==> src/rtl/rbm_sequencer_if.sv <==
// Memory and datapath signals between the RBM sequencer (master) and its
// weight/pixel memories plus the sampling datapath (slave).
interface rbm_sequencer_if #(
   parameter int unsigned W = 12
);
   logic          pixel_in;
   logic [W-1:0]  h_weight_in;
   logic [W-1:0]  h_bias_in;
   logic [W-1:0]  c_weight_in;
   logic [W-1:0]  c_bias_in;
   logic [9:0]    pix_addr;
   logic [8:0]    hid_addr;
   logic [3:0]    cls_addr;
   logic [W-1:0]  Hvalue;
   logic [W-1:0]  Cvalue;
   logic          pixel;
   logic          hidden_pixel;
   logic          enable_hidden;
   logic          enable_classi;
   logic          hidden;
   logic          hidden_finish;
   logic          spike;
   logic          finish;

   modport master (
      input  pixel_in, h_weight_in, h_bias_in, c_weight_in, c_bias_in,
      input  hidden, hidden_finish, spike, finish,
      output pix_addr, hid_addr, cls_addr,
      output Hvalue, Cvalue, pixel, hidden_pixel, enable_hidden, enable_classi
   );

   modport slave (
      output pixel_in, h_weight_in, h_bias_in, c_weight_in, c_bias_in,
      output hidden, hidden_finish, spike, finish,
      input  pix_addr, hid_addr, cls_addr,
      input  Hvalue, Cvalue, pixel, hidden_pixel, enable_hidden, enable_classi
   );
endinterface

==> src/rtl/rbm_sequencer.sv <==
// Sequences one RBM classification: hidden-layer sweeps, classifier sweeps and
// spike counting over ITER iterations, then an argmax over the spike counts.
module rbm_sequencer #(
   parameter int unsigned N_VIS = 784,
   parameter int unsigned N_HID = 441,
   parameter int unsigned N_CLS = 10,
   parameter int unsigned ITER  = 100,
   parameter int unsigned W     = 12
) (
   input  logic          clock,
   input  logic          reset,
   input  logic          start,
   input  logic [3:0]    rd_cls,
   output logic          busy,
   output logic          done,
   output logic [3:0]    winner,
   output logic [6:0]    rd_count,
   rbm_sequencer_if.master bus
);

   localparam int unsigned P_W  = $clog2(N_VIS + 1);
   localparam int unsigned H_W  = $clog2(N_HID + 1);
   localparam int unsigned HI_W = (N_HID > 1) ? $clog2(N_HID) : 1;
   localparam int unsigned CI_W = (N_CLS > 1) ? $clog2(N_CLS) : 1;
   localparam int unsigned I_W  = $clog2(ITER + 1);
   localparam int unsigned C_W  = 7;

   localparam logic [P_W-1:0] P_LAST   = P_W'(N_VIS);
   localparam logic [H_W-1:0] H_TOP    = H_W'(N_HID - 1);
   localparam logic [H_W-1:0] H_LAST   = H_W'(N_HID);
   localparam logic [3:0]     CLS_TOP  = 4'(N_CLS - 1);
   localparam logic [I_W-1:0] ITER_TOP = I_W'(ITER - 1);
   localparam logic [C_W-1:0] C_MAX    = '1;

   typedef enum logic [2:0] {
      IDLE, HID, HID_WAIT, CLS, CLS_WAIT, ARGMAX, DONE
   } state_t;

   state_t          state, state_nxt;
   logic            busy_nxt, done_nxt, en_hid_nxt, en_cls_nxt;

   logic [P_W-1:0]  p;
   logic [H_W-1:0]  hid;
   logic [3:0]      cls;
   logic [I_W-1:0]  iter;
   logic [N_HID-1:0] hbuf;
   logic [C_W-1:0]  count [N_CLS];
   logic [C_W-1:0]  best_val;
   logic [3:0]      best_idx;

   logic [W-1:0]    hvalue_q, cvalue_q;
   logic            pixel_q, hidden_pixel_q, en_hid_q, en_cls_q;

   logic [C_W-1:0]  scan_val_c;
   logic            take_c;
   logic [C_W-1:0]  cand_val_c;
   logic [3:0]      cand_idx_c;

   assign bus.pix_addr      = 10'(p);
   assign bus.hid_addr      = 9'(hid);
   assign bus.cls_addr      = cls;
   assign bus.Hvalue        = hvalue_q;
   assign bus.Cvalue        = cvalue_q;
   assign bus.pixel         = pixel_q;
   assign bus.hidden_pixel  = hidden_pixel_q;
   assign bus.enable_hidden = en_hid_q;
   assign bus.enable_classi = en_cls_q;

   assign rd_count = (int'(rd_cls) < int'(N_CLS)) ? count[CI_W'(rd_cls)] : '0;

   // Running argmax: first entry always taken, later ones only if strictly larger
   always_comb begin
      scan_val_c = count[CI_W'(cls)];
      take_c     = (cls == 4'd0) || (scan_val_c > best_val);
      cand_val_c = take_c ? scan_val_c : best_val;
      cand_idx_c = take_c ? cls : best_idx;
   end

   always_ff @(posedge clock or negedge reset) begin
      if (!reset) state <= IDLE;
      else        state <= state_nxt;
   end

   always_comb begin
      state_nxt  = state;
      busy_nxt   = 1'b0;
      done_nxt   = 1'b0;
      en_hid_nxt = 1'b0;
      en_cls_nxt = 1'b0;
      unique case (state)
         IDLE, DONE: if (start) state_nxt = HID;
         HID:        if (p == P_LAST) state_nxt = HID_WAIT;
         HID_WAIT:   if (bus.hidden_finish) state_nxt = (hid == H_TOP) ? CLS : HID;
         CLS:        if (hid == H_LAST) state_nxt = CLS_WAIT;
         CLS_WAIT: begin
            if (bus.finish) begin
               if (cls != CLS_TOP)        state_nxt = CLS;
               else if (iter == ITER_TOP) state_nxt = ARGMAX;
               else                       state_nxt = HID;
            end
         end
         ARGMAX:     if (cls == CLS_TOP) state_nxt = DONE;
         default:    state_nxt = IDLE;
      endcase
      busy_nxt   = !(state_nxt inside {IDLE, DONE});
      en_hid_nxt = state_nxt inside {HID, HID_WAIT};
      en_cls_nxt = state_nxt inside {CLS, CLS_WAIT};
      done_nxt   = (state_nxt == DONE) && (state != DONE);
   end

   // Counters, hidden buffer, spike counts and registered datapath operands
   always_ff @(posedge clock or negedge reset) begin
      if (!reset) begin
         busy           <= 1'b0;
         done           <= 1'b0;
         winner         <= '0;
         en_hid_q       <= 1'b0;
         en_cls_q       <= 1'b0;
         p              <= '0;
         hid            <= '0;
         cls            <= '0;
         iter           <= '0;
         hbuf           <= '0;
         best_val       <= '0;
         best_idx       <= '0;
         hvalue_q       <= '0;
         cvalue_q       <= '0;
         pixel_q        <= 1'b0;
         hidden_pixel_q <= 1'b0;
         for (int i = 0; i < int'(N_CLS); i++) count[i] <= '0;
      end else begin
         busy     <= busy_nxt;
         done     <= done_nxt;
         en_hid_q <= en_hid_nxt;
         en_cls_q <= en_cls_nxt;
         unique case (state)
            IDLE, DONE: begin
               if (start) begin
                  p    <= '0;
                  hid  <= '0;
                  cls  <= '0;
                  iter <= '0;
                  for (int i = 0; i < int'(N_CLS); i++) count[i] <= '0;
               end
            end
            HID: begin
               if (p == P_LAST) begin
                  pixel_q  <= 1'b1;
                  hvalue_q <= bus.h_bias_in;
               end else begin
                  pixel_q  <= bus.pixel_in;
                  hvalue_q <= bus.h_weight_in;
                  p        <= p + 1'b1;
               end
            end
            HID_WAIT: begin
               if (bus.hidden_finish) begin
                  hbuf[HI_W'(hid)] <= bus.hidden;
                  p                <= '0;
                  hid              <= (hid == H_TOP) ? '0 : hid + 1'b1;
               end
            end
            CLS: begin
               if (hid == H_LAST) begin
                  hidden_pixel_q <= 1'b1;
                  cvalue_q       <= bus.c_bias_in;
               end else begin
                  hidden_pixel_q <= hbuf[HI_W'(hid)];
                  cvalue_q       <= bus.c_weight_in;
                  hid            <= hid + 1'b1;
               end
            end
            CLS_WAIT: begin
               if (bus.finish) begin
                  if (count[CI_W'(cls)] != C_MAX)
                     count[CI_W'(cls)] <= count[CI_W'(cls)] + C_W'(bus.spike);
                  hid <= '0;
                  if (cls == CLS_TOP) begin
                     cls  <= '0;
                     iter <= iter + 1'b1;
                  end else begin
                     cls <= cls + 1'b1;
                  end
               end
            end
            ARGMAX: begin
               best_val <= cand_val_c;
               best_idx <= cand_idx_c;
               if (cls == CLS_TOP) begin
                  winner <= cand_idx_c;
                  cls    <= '0;
               end else begin
                  cls <= cls + 1'b1;
               end
            end
            default: ;
         endcase
      end
   end

endmodule

==> src/flat_wrapper.sv <==
// flat-port wrapper written by rule: the top's interface ports become plain ports
module rbm_sequencer_flat 
#(
   parameter int unsigned N_VIS = 784,
   parameter int unsigned N_HID = 441,
   parameter int unsigned N_CLS = 10,
   parameter int unsigned ITER  = 100,
   parameter int unsigned W     = 12
)
  (clock, reset, start, rd_cls, busy, done, winner, rd_count, bus_pixel_in, bus_h_weight_in, bus_h_bias_in, bus_c_weight_in, bus_c_bias_in, bus_hidden, bus_hidden_finish, bus_spike, bus_finish, bus_pix_addr, bus_hid_addr, bus_cls_addr, bus_Hvalue, bus_Cvalue, bus_pixel, bus_hidden_pixel, bus_enable_hidden, bus_enable_classi);
  rbm_sequencer_if #(.W(W)) bus_i ();
  input  logic clock;
  input  logic reset;
  input  logic start;
  input  logic [3:0] rd_cls;
  output logic busy;
  output logic done;
  output logic [3:0] winner;
  output logic [6:0] rd_count;
  input wire logic [$bits(bus_i.pixel_in)-1:0] bus_pixel_in;
  input wire logic [$bits(bus_i.h_weight_in)-1:0] bus_h_weight_in;
  input wire logic [$bits(bus_i.h_bias_in)-1:0] bus_h_bias_in;
  input wire logic [$bits(bus_i.c_weight_in)-1:0] bus_c_weight_in;
  input wire logic [$bits(bus_i.c_bias_in)-1:0] bus_c_bias_in;
  input wire logic [$bits(bus_i.hidden)-1:0] bus_hidden;
  input wire logic [$bits(bus_i.hidden_finish)-1:0] bus_hidden_finish;
  input wire logic [$bits(bus_i.spike)-1:0] bus_spike;
  input wire logic [$bits(bus_i.finish)-1:0] bus_finish;
  output wire logic [$bits(bus_i.pix_addr)-1:0] bus_pix_addr;
  output wire logic [$bits(bus_i.hid_addr)-1:0] bus_hid_addr;
  output wire logic [$bits(bus_i.cls_addr)-1:0] bus_cls_addr;
  output wire logic [$bits(bus_i.Hvalue)-1:0] bus_Hvalue;
  output wire logic [$bits(bus_i.Cvalue)-1:0] bus_Cvalue;
  output wire logic [$bits(bus_i.pixel)-1:0] bus_pixel;
  output wire logic [$bits(bus_i.hidden_pixel)-1:0] bus_hidden_pixel;
  output wire logic [$bits(bus_i.enable_hidden)-1:0] bus_enable_hidden;
  output wire logic [$bits(bus_i.enable_classi)-1:0] bus_enable_classi;
  assign bus_i.pixel_in = bus_pixel_in;
  assign bus_i.h_weight_in = bus_h_weight_in;
  assign bus_i.h_bias_in = bus_h_bias_in;
  assign bus_i.c_weight_in = bus_c_weight_in;
  assign bus_i.c_bias_in = bus_c_bias_in;
  assign bus_i.hidden = bus_hidden;
  assign bus_i.hidden_finish = bus_hidden_finish;
  assign bus_i.spike = bus_spike;
  assign bus_i.finish = bus_finish;
  assign bus_pix_addr = bus_i.pix_addr;
  assign bus_hid_addr = bus_i.hid_addr;
  assign bus_cls_addr = bus_i.cls_addr;
  assign bus_Hvalue = bus_i.Hvalue;
  assign bus_Cvalue = bus_i.Cvalue;
  assign bus_pixel = bus_i.pixel;
  assign bus_hidden_pixel = bus_i.hidden_pixel;
  assign bus_enable_hidden = bus_i.enable_hidden;
  assign bus_enable_classi = bus_i.enable_classi;
  rbm_sequencer #(.N_VIS(N_VIS), .N_HID(N_HID), .N_CLS(N_CLS), .ITER(ITER), .W(W)) u_core (.clock(clock), .reset(reset), .start(start), .rd_cls(rd_cls), .busy(busy), .done(done), .winner(winner), .rd_count(rd_count), .bus(bus_i));
endmodule
==> config.mk <==
export PLATFORM = ihp-sg13g2
export DESIGN_NAME = rbm_sequencer_flat
export DESIGN_NICKNAME = d
export VERILOG_FILES = /design/src/rtl/rbm_sequencer_if.sv /design/src/rtl/rbm_sequencer.sv /design/src/flat_wrapper.sv
export SDC_FILE = /design/constraint.sdc
export NUM_CORES = 1
export LEC_CHECK = 0
export BUFFER_PORTS_ARGS = -buffer_cell sg13g2_buf_4
export CAP_MARGIN = 20
export CELL_PAD_IN_SITES_DETAIL_PLACEMENT = 0
export CELL_PAD_IN_SITES_GLOBAL_PLACEMENT = 1
export CORE_ASPECT_RATIO = 0.5
export CORE_UTILIZATION = 50
export CTS_CLUSTER_DIAMETER = 200
export DETAILED_ROUTE_END_ITERATION = 16
export PLACE_DENSITY = 0.85
export SETUP_SLACK_MARGIN = 0.1
export SYNTH_ARGS = -nofsm -noshare
export SYNTH_HDL_FRONTEND = slang
export SYNTH_SLANG_ARGS = --single-unit
==> constraint.sdc <==
create_clock -name clock -period 3.45 [get_ports clock]
set_input_delay 0.69 -clock clock [delete_from_list [all_inputs] [get_ports clock]]
set_output_delay 0.69 -clock clock [all_outputs]
set_load 0.005 [all_outputs]
==> impl_metrics.json, run 1 <==
{
  "clk_latency_ns": 0.33,
  "yosys_warnings": 1,
  "num_io_pins": 124,
  "ys_seq_area_frac": 0.512,
  "diodes": 0,
  "end_kind": "flop",
  "firstDrtPassIters": 5,
  "dieArea_mm2": 0.139,
  "overflow": 0,
  "cts_setup_buffers": 0,
  "maxCapViolCount": 0,
  "rows": 62,
  "netlist_instances": 2836,
  "grt_usage": 0.106,
  "grt_max_degree": 17,
  "drt_iter0_drc": 1651,
  "violations": "fanout limit",
  "leakage_nw": 3470,
  "stdcell_count": 3130,
  "tap_cells": 0,
  "drc_errors": 0,
  "critPathMaxFanout": 8,
  "routabilityCongestion": 0.477,
  "vias": 22100,
  "hp-class": "reg2reg",
  "layout-drive-gt1-share": 0.0783,
  "finalSetupTns_ns": 0,
  "chipHeight_um": 272,
  "grt_pass1_vias": 22800,
  "clk_pin_slew_ns": 0.03,
  "syn_nets": 2896,
  "initial_utilization": 0.507,
  "clock-sinks": 589,
  "run_status": "complete, but fails checks",
  "wl_um": 115000,
  "finalSetupViolCount": 0,
  "period_needed_ns": 2.70,
  "hpwl_um": 84900,
  "die_w_um": 510,
  "cts.path.max_buffers": 3,
  "peakVddDrop_mv": 12.3,
  "ff2ff_setup_slack_ns": 0.75,
  "start_kind": "flop",
  "tightest_slew_ns": 0.757,
  "powerDensity_mw_per_mm2": 297,
  "cts_made_buffers": 91,
  "syn_area_per_cell_um2": 19.9,
  "wl_per_cell_um": 36.7,
  "dpl_worst_slack_ns": 0.708,
  "max_freq_ghz": 0.370,
  "grt_pass1_wl_um": 174000,
  "relSlewSlack": 0.698,
  "syn_area_mm2": 0.0563,
  "timing.final.ws_setup_ns": 0.746,
  "htreeDepth": 4,
  "clock_skew_ns": 0.0101,
  "cts_tree": "done",
  "path_class": "reg2reg",
  "ctsHoldBuffers": 0,
  "hold_viol": 0,
  "required_ns": 3.66,
  "cp.arrival_ns": 2.91,
  "fin_crit_sh": 0.784,
  "avgViaCountPerCell": 7.07,
  "coreArea_mm2": 0.111,
  "ctsRootBufferMaster": "buf_16",
  "ant_nets": 0,
  "placedCellCount": 3032,
  "post_cts_resized": 0,
  "rsz0062_at_grt": "false",
  "slew_viol_final": 0,
  "syn_to_final_growth_pct": 11.3,
  "drv_fanout": 1,
  "nets": 3185,
  "synth_cell_types": 37,
  "synth-seq-cells": 589,
  "port-buffer-count": 123,
  "antenna_found_initial": 0,
  "fill_cells": 5447
}
[cell usage after synthesis, drive strengths merged]
cell | count | area share
or2 | 11 | 0.0018
a21oi | 66 | 0.011
nand3b | 5 | 0.0011
inv | 27 | 0.0027
or3 | 1 | 0.00023
xnor2 | 13 | 0.0033
nand2b | 32 | 0.0052
o21ai | 154 | 0.025
nand4 | 11 | 0.0021
dfrbpq | 589 | 0.51
nor3 | 20 | 0.0035
mux2 | 518 | 0.17
a22oi | 50 | 0.0096
or4 | 2 | 0.00052
xor2 | 6 | 0.0015
and3 | 10 | 0.0023
and4 | 5 | 0.0013
nand3 | 49 | 0.0079
mux4 | 121 | 0.082
nor4 | 13 | 0.0031
a21o | 14 | 0.0032
nor2b | 29 | 0.0047
buf | 329 | 0.049
and2 | 49 | 0.0079
nand2 | 467 | 0.060
a221oi | 9 | 0.0023
nor2 | 236 | 0.030
[layout by cell type, fill, tap and decap left out, types with 10 or more instances in the layout]
cell	count
buf_1	388
nor3_1	18
o21ai_1	154
a22oi_1	50
nand2b_1	32
a21oi_1	66
buf_16	97
or2_1	11
nor4_1	10
nor2_1	236
nand2_1	466
nor2b_1	28
inv_1	25
xnor2_1	13
nand4_1	11
buf_2	13
a21o_1	14
mux4_1	121
mux2_1	518
buf_4	124
nand3_1	49
and3_1	10
and2_1	48
dfrbpq_1	589
[cells by family after synthesis]
family,synth area share
and+or+nand+nor,0.132
muxes,0.249
DFF,0.512
buffers and inverters,0.0517
AOI/OAI and AO/OA,0.0505
xor gates and xnor gates,0.00489
[critical path: stages (launching register included)]
cell and delay (ns):
dfrbpq_1 0.25, buf_1 0.20, buf_1 0.15, mux2_1 0.18, nand3_1 0.05, nand3_1 0.09, nor3_1 0.29, xnor2_1 0.17
nor4_2 0.19, a221oi_1 0.11, buf_1 0.16, o21ai_1 0.41, buf_1 0.20, a21o_1 0.12
[report_power, final]
group,switching (mW),internal [mW]
registers,0.108,9.44
clock network,2.09,4.10
logic,1.20,1.72
[final timing paths]
path / cells past startpoint / start / end
hold reg to reg: 2 / u_core.bus.Cvalue[6] / u_core.bus.Cvalue[6]
hold / removal: 2 / u_core.bus.Cvalue[6] / u_core.bus.Cvalue[6]
setup reg to reg: 13 / u_core.bus.cls_addr[1] / u_core.best_idx[3]
max in group asynchronous: 5 / reset / u_core.hbuf[183]
min in group asynchronous: 2 / reset / u_core.hbuf[189]
setup / recovery: 13 / u_core.bus.cls_addr[1] / u_core.best_idx[3]
[per-stage QoR]
| stage | util | hold slack, ns | total power, mW | cell area (um^2) |
|---|---|---|---|---|
| after floorplan | - | 0.270 | 11.7 | 56300 |
| after global placement | 0.525 | 0.275 | 12.5 | 58300 |
| after detailed placement | 0.525 | 0.280 | 12.5 | 58300 |
| after global routing | 0.565 | 0.297 | 19.1 | 62700 |
| after CTS | 0.565 | 0.287 | 18.7 | 62700 |
| final | 0.565 | 0.284 | 18.7 | 62700 |
[flip-flops by register name, indices dropped and copies added, names as in the netlist]
name / flops
u_core.hbuf: 441
u_core.count: 70
u_core.bus.Cvalue: 12
u_core.bus.Hvalue: 12
u_core.bus.pix_addr: 10
u_core.bus.hid_addr: 9
u_core.best_val: 7
u_core.iter: 7
u_core.best_idx: 4
u_core.bus.cls_addr: 4
u_core.winner: 4
u_core.state: 3
u_core.bus.enable_classi: 1
u_core.bus.enable_hidden: 1
u_core.bus.hidden_pixel: 1
u_core.bus.pixel: 1
u_core.busy: 1
u_core.done: 1
[metal layers]
layer   wire, um  vias up  part of all wire  GRT usage
Metal1         -    10900                 -          -
Metal2     58500    10500              0.51      0.255
Metal5        90        -           0.00078          0
Metal3     51300      670              0.45      0.172
Metal4      4870       18             0.042    0.00413
[final cells by class]
cell class / count / area [um^2] / area share
Multi-Input combinational cell: 1891 / 24600 / 0.392
Sequential cell: 589 / 28900 / 0.460
Clock buffer: 98 / 4420 / 0.0705
Timing Repair Buffer: 525 / 4730 / 0.0754
Inverter: 27 / 151 / 0.00240
Power figures use the tool's default switching activity.
==> inputs of run 2 (changes only) <==
Clock period 3.45 ns to 2.5 ns, I/O delays scaled along.
==> run 2 against run 1 <==
The run still ends with fanout limit unresolved; cell area is 1.2% higher; critical path type unchanged; via count is 1.8% higher; combinational power is 42% higher; sequential share of layout area is 0.56 points lower; largest power group unchanged; maximum frequency is 17% higher; clock skew hardly changed; cell count is 1.9% higher; sequential power is 38% higher; first-iteration DRC count is 4.8% lower; die area stayed put; global-route usage hardly changed; worst setup slack worse by 0.55 ns; highest routed layer unchanged.
==> impl_metrics.json, run 2 (synthesis gave the netlist of run 1 again) <==
{
  "run_status": "complete, but fails checks",
  "violations": "fanout limit",
  "register_area_mm2": 0.0289,
  "maxCapViolCount": 0,
  "num_io_pins": 124,
  "clock-sinks": 589,
  "peakVddDrop_mv": 10.6,
  "relSlewSlack": 0.787,
  "chipHeight_um": 272,
  "drt_iter0_drc": 1572,
  "dieArea_mm2": 0.139,
  "reg_top3": "u_core.hbuf: 441 flops, u_core.count: 70 flops",
  "clk_latency_ns": 0.33,
  "ctsRootBufferMaster": "buf_16",
  "wl_per_cell_um": 36.4,
  "cp-endpoint": "u_core.hbuf[383]",
  "coreArea_mm2": 0.111,
  "largest_reg_flops": 441,
  "grt_usage": 0.106,
  "htreeDepth": 4,
  "critPathMaxFanout": 8,
  "r2r-start": "u_core.bus.hid_addr[1]",
  "timing.rr.end": "u_core.hbuf[383]",
  "cts_tree": "done",
  "slew_viol_final": 0,
  "initial_utilization": 0.507,
  "wl_um": 116000,
  "tightest_slew_ns": 0.533,
  "avgViaCountPerCell": 7.05,
  "final_common_cell": "dfrbpq_1",
  "finalSetupViolCount": 0,
  "drv_fanout": 1,
  "syn_to_final_growth_pct": 12.7,
  "diodes": 0,
  "period_needed_ns": 2.30,
  "firstDrtPassIters": 5,
  "hp-class": "reg2reg",
  "regMostFlops": "u_core.hbuf",
  "path_class": "reg2reg",
  "clk_pin_slew_ns": 0.03,
  "finalSetupTns_ns": 0,
  "hpwl_um": 85800,
  "end_kind": "flop",
  "die_w_um": 510,
  "layout_common_cells": "dfrbpq_1 (589), mux2_1 (518), nand2_1 (465), buf_1 (392), nor2_1 (236)",
  "max_freq_ghz": 0.434,
  "cts.path.max_buffers": 3,
  "powerDensity_mw_per_mm2": 407,
  "layout-drive-gt1-share": 0.0956,
  "rsz0062_at_grt": "false",
  "hold_viol": 0,
  "fin_crit_sh": 0.921,
  "drc_errors": 0,
  "place_area_mm2": 0.0589,
  "multiInputGateArea_mm2": 0.0246,
  "routabilityCongestion": 0.446,
  "grt_max_degree": 17,
  "cp-startpoint": "u_core.bus.hid_addr[1]",
  "overflow": 0,
  "antenna_found_initial": 0,
  "ff2ff_setup_slack_ns": 0.20,
  "ant_nets": 0,
  "required_ns": 2.71,
  "grt_pass1_wl_um": 174000,
  "cts_made_buffers": 91,
  "tap_cells": 0,
  "design_area_mm2": 0.0635,
  "cp.arrival_ns": 2.51,
  "vias": 22500,
  "grt_pass1_vias": 22900,
  "nets": 3246,
  "port-buffer-count": 123,
  "fill_cells": 5423,
  "leakage_nw": 3430,
  "rows": 62,
  "clock_skew_ns": 0.00977,
  "start_kind": "flop",
  "rr_worst_depth": 8
}
-- run 2: changes by cell type in the layout (fill, tap and decap cells not counted), sizes merged --
cell / delta
buf: +61
-- run 2: repair_timing --
action | in CTS | in global routing
hold buffers | 0 | 0
setup endpoints to repair | 0 | 66
setup buffers | 0 | 15
resized for setup | 0 | 3
-- run 2: worst min-delay path by stage --
stage	from	end	slack, ns	cells after the start
2_1_floorplan	u_core.winner[1]	u_core.winner[1]	0.27	2
3_3_place_gp	u_core.bus.Cvalue[7]	u_core.bus.Cvalue[7]	0.27	2
3_5_place_dp	u_core.bus.Cvalue[5]	u_core.bus.Cvalue[5]	0.28	2
4_1_cts	u_core.best_idx[1]	u_core.winner[1]	0.29	2
5_1_grt	u_core.best_idx[1]	u_core.winner[1]	0.30	2
6_report	u_core.bus.Cvalue[5]	u_core.bus.Cvalue[5]	0.29	2
-- run 2: report_power, final --
group          switching (mW)  internal [mW]
Sequential              0.155           13.0
Combinational            1.67           2.46
Clock                    2.87           5.66
Total                    4.70           21.1
-- run 2: per-stage QoR --
| stage | power, mW | utilization | cells | setup WS [ns] | hold WS [ns] |
|---|---|---|---|---|---|
| floorplan | 16.2 | - | 2836 | 0.496 | 0.270 |
| global placement | 17.3 | 0.530 | 3078 | 0.302 | 0.275 |
| CTS | 25.8 | 0.570 | 3176 | 0.220 | 0.288 |
| global route | 26.4 | 0.571 | 3191 | 0.102 | 0.298 |
| detailed placement | 17.4 | 0.530 | 3078 | 0.248 | 0.282 |
| finish | 25.8 | 0.571 | 3191 | 0.198 | 0.287 |
-- run 2: per-layer routing --
| metal | share of wire | GRT usage | wire [um] | up-vias |
|---|---|---|---|---|
| Metal1 | - | - | - | 11100 |
| Metal2 | 0.52 | 0.260 | 60200 | 10800 |
| Metal3 | 0.44 | 0.170 | 51100 | 613 |
| Metal5 | 0.0013 | 0 | 155 | - |
| Metal4 | 0.039 | 0.00152 | 4480 | 13 |
-- run 2: critical path: stages, from the launching register on --
cell and delay, ns:
dfrbpq_1 0.34, buf_2 0.23, buf_1 0.24, nand2_1 0.17, nor2_1 0.40, and2_1 0.35, buf_2 0.21, nand2_1 0.09
mux2_1 0.16
-- run 2: final cells by class --
| class | instances | area share |
|---|---|---|
| flip-flops and latches | 589 | 0.454 |
| multi-input cells | 1891 | 0.387 |
| repair buffers | 586 | 0.0865 |
| clock buffers | 98 | 0.0696 |
| inverters | 27 | 0.00237 |
==> inputs of run 3 (changes only) <==
==> constraint.sdc (replaced) <==
create_clock -name clock -period 2.5 [get_ports clock]
set_input_delay 0.25 -clock clock [delete_from_list [all_inputs] [get_ports clock]]
set_output_delay 0.25 -clock clock [all_outputs]
set_load 0.005 [all_outputs]
==> run 3 against run 2 <==
The flow still finishes with violations (fanout limit); clock-buffer cell count stayed put; clock skew is 0.0022 ns higher; worst setup slack better by 0.0014 ns; sequential share of layout area is 0.16 points higher; non-clock buffer count is 21 lower; maximum frequency hardly changed; flip-flop and latch count stayed put; wire length is 0.69% lower; worst hold slack worse by 0.16 ns; combinational power is 2% lower; cell area is 0.36% lower; power is 0.32% lower.
==> impl_metrics.json, run 3 (synthesis gave the netlist of run 1 again) <==
{
  "firstDrtPassIters": 5,
  "critPathMaxFanout": 8,
  "required_ns": 2.69,
  "placedCellCount": 3061,
  "htreeDepth": 4,
  "period_needed_ns": 2.30,
  "leakage_nw": 3430,
  "hold_viol": 0,
  "design_area_mm2": 0.0633,
  "clock-sinks": 589,
  "vias": 22200,
  "pwr-share-clk": 0.331,
  "avgViaCountPerCell": 6.99,
  "drv_fanout": 1,
  "cp.arrival_ns": 2.49,
  "ant_nets": 0,
  "slowest_delay_ns": 0.35,
  "drc_errors": 0,
  "register_area_mm2": 0.0289,
  "grt_max_degree": 17,
  "switching_share": 0.181,
  "max_freq_ghz": 0.435,
  "reg_top3": "u_core.hbuf: 441 flops, u_core.count: 70 flops",
  "wl_per_cell_um": 36.3,
  "initial_utilization": 0.507,
  "tightest_slew_ns": 0.633,
  "hp-class": "in2reg",
  "diodes": 0,
  "power_frac_comb": 0.157,
  "ctsRootBufferMaster": "buf_16",
  "fill_cells": 5513,
  "tap_cells": 0,
  "violations": "fanout limit",
  "switching_power_mw": 4.66,
  "final_common_cell": "dfrbpq_1",
  "ctsHoldBuffers": 0,
  "grt_usage": 0.106,
  "rows": 62,
  "cpMostUsedCell": "buf_1",
  "path_cells": "buf_1, buf_1, buf_1, mux4_1, nand3_1, a21oi_1, a221oi_1, nand2_1, nor4_1, a22oi_1",
  "multiInputGateArea_mm2": 0.0246,
  "die_w_um": 510,
  "slew_viol_final": 0,
  "antenna_found_initial": 0,
  "rsz0062_at_grt": "false",
  "path_class": "reg2reg",
  "final_util": 0.569,
  "grt_pass1_wl_um": 174000,
  "end_kind": "flop",
  "wl_metal2_um": 60100,
  "powerDensity_mw_per_mm2": 407,
  "share_seq_of_total_power": 0.512,
  "p_total_mw": 25.8,
  "cts_tree": "done",
  "largest_reg_flops": 441,
  "chipHeight_um": 272,
  "layout_common_cells": "dfrbpq_1 (589), mux2_1 (518), nand2_1 (466), buf_1 (379), nor2_1 (236)",
  "nets": 3225,
  "coreArea_mm2": 0.111,
  "clk_pin_slew_ns": 0.02,
  "fin_crit_sh": 0.920,
  "start_kind": "flop",
  "dieArea_mm2": 0.139,
  "port-buffer-count": 123,
  "hpwl_um": 86200,
  "routabilityCongestion": 0.462,
  "num_io_pins": 124,
  "peakVddDrop_mv": 19.5,
  "wl_metal4_um": 4100,
  "stdcell_count": 3170,
  "finalSetupTns_ns": 0,
  "cts_made_buffers": 91,
  "finalSetupViolCount": 0,
  "place_area_mm2": 0.0587,
  "drt_iter0_drc": 1416,
  "cp_slowest_cell": "dfrbpq_1",
  "regMostFlops": "u_core.hbuf",
  "maxCapViolCount": 0,
  "layout-drive-gt1-share": 0.0934,
  "wl_metal3_um": 51000,
  "wl_um": 115000,
  "cts.path.max_buffers": 3,
  "relSlewSlack": 0.748,
  "internal_power_mw": 21.1,
  "clk_latency_ns": 0.33,
  "clock_skew_ns": 0.0120,
  "syn_to_final_growth_pct": 12.3,
  "worst-path-buf-inv": 3,
  "overflow": 0,
  "run_status": "complete, but fails checks",
  "grt_pass1_vias": 22700,
  "path_delay_family": "buffers and inverters"
}
==> run 3: cell types whose count changed in the layout (fill, tap and decap cells not counted), sizes merged <==
cell  previous run  this run
buf            684       663
==> run 3: routing by layer <==
layer	share of wire	vias up	global-route usage
Metal1	-	11000	-
Metal2	0.52	10600	0.261
Metal3	0.44	543	0.169
Metal4	0.036	8	0.00282
Metal5	0.00036	-	0
==> run 3: layout make-up <==
class	instances	share of cell area
Multi-Input combinational cell	1891	0.389
Timing Repair Buffer	565	0.0832
Clock buffer	98	0.0699
Sequential cell	589	0.456
Inverter	27	0.00238
==> run 3: power groups by stage <==
stage	combinational, mW	sequential, mW	clock (mW)
6_report	4.05	13.2	8.53
5_1_grt	4.24	13.2	8.88
4_1_cts	4.01	13.2	8.55
3_5_place_dp	4.00	13.3	0
3_3_place_gp	3.97	13.3	0
2_1_floorplan	2.97	13.2	0
==> run 3: path summary, 6_finish.rpt <==
| check | startpoint | end | slack [ns] | cells after the start |
|---|---|---|---|---|
| max in group asynchronous | reset | u_core.hbuf[220] | 1.41 | 5 |
| worst min-delay path | bus_c_weight_in[7] | u_core.bus.Cvalue[7] | 0.13 | 3 |
| min in group asynchronous | reset | u_core.bus.pix_addr[4] | 0.27 | 2 |
| worst min register to register | u_core.bus.Cvalue[10] | u_core.bus.Cvalue[10] | 0.28 | 2 |
| worst max-delay path | u_core.bus.hid_addr[1] | u_core.bus.hidden_pixel | 0.20 | 10 |
| worst max register to register | u_core.bus.hid_addr[1] | u_core.bus.hidden_pixel | 0.20 | 10 |
==> run 3: worst register-to-register path, delay by kind of cell, from the launching register on <==
kind / cells / stage delay, ns
buf+inv: 3 / 0.88
compound gates: 3 / 0.30
flops: 1 / 0.35
simple gates: 3 / 0.44
mux: 1 / 0.20
==> run 3: timing repair <==
action / in CTS / in global routing
gates resized for setup: 0 / 6
endpoints found under the setup margin: 0 / 67
setup buffers: 0 / 11
==> run 3: metrics by stage <==
step	hold slack, ns	setup WS [ns]
6_report	0.127	0.200
5_1_grt	0.0782	0.109
4_1_cts	0.0656	0.103
3_5_place_dp	0.279	0.109
3_3_place_gp	0.275	0.244
2_1_floorplan	0.270	0.568
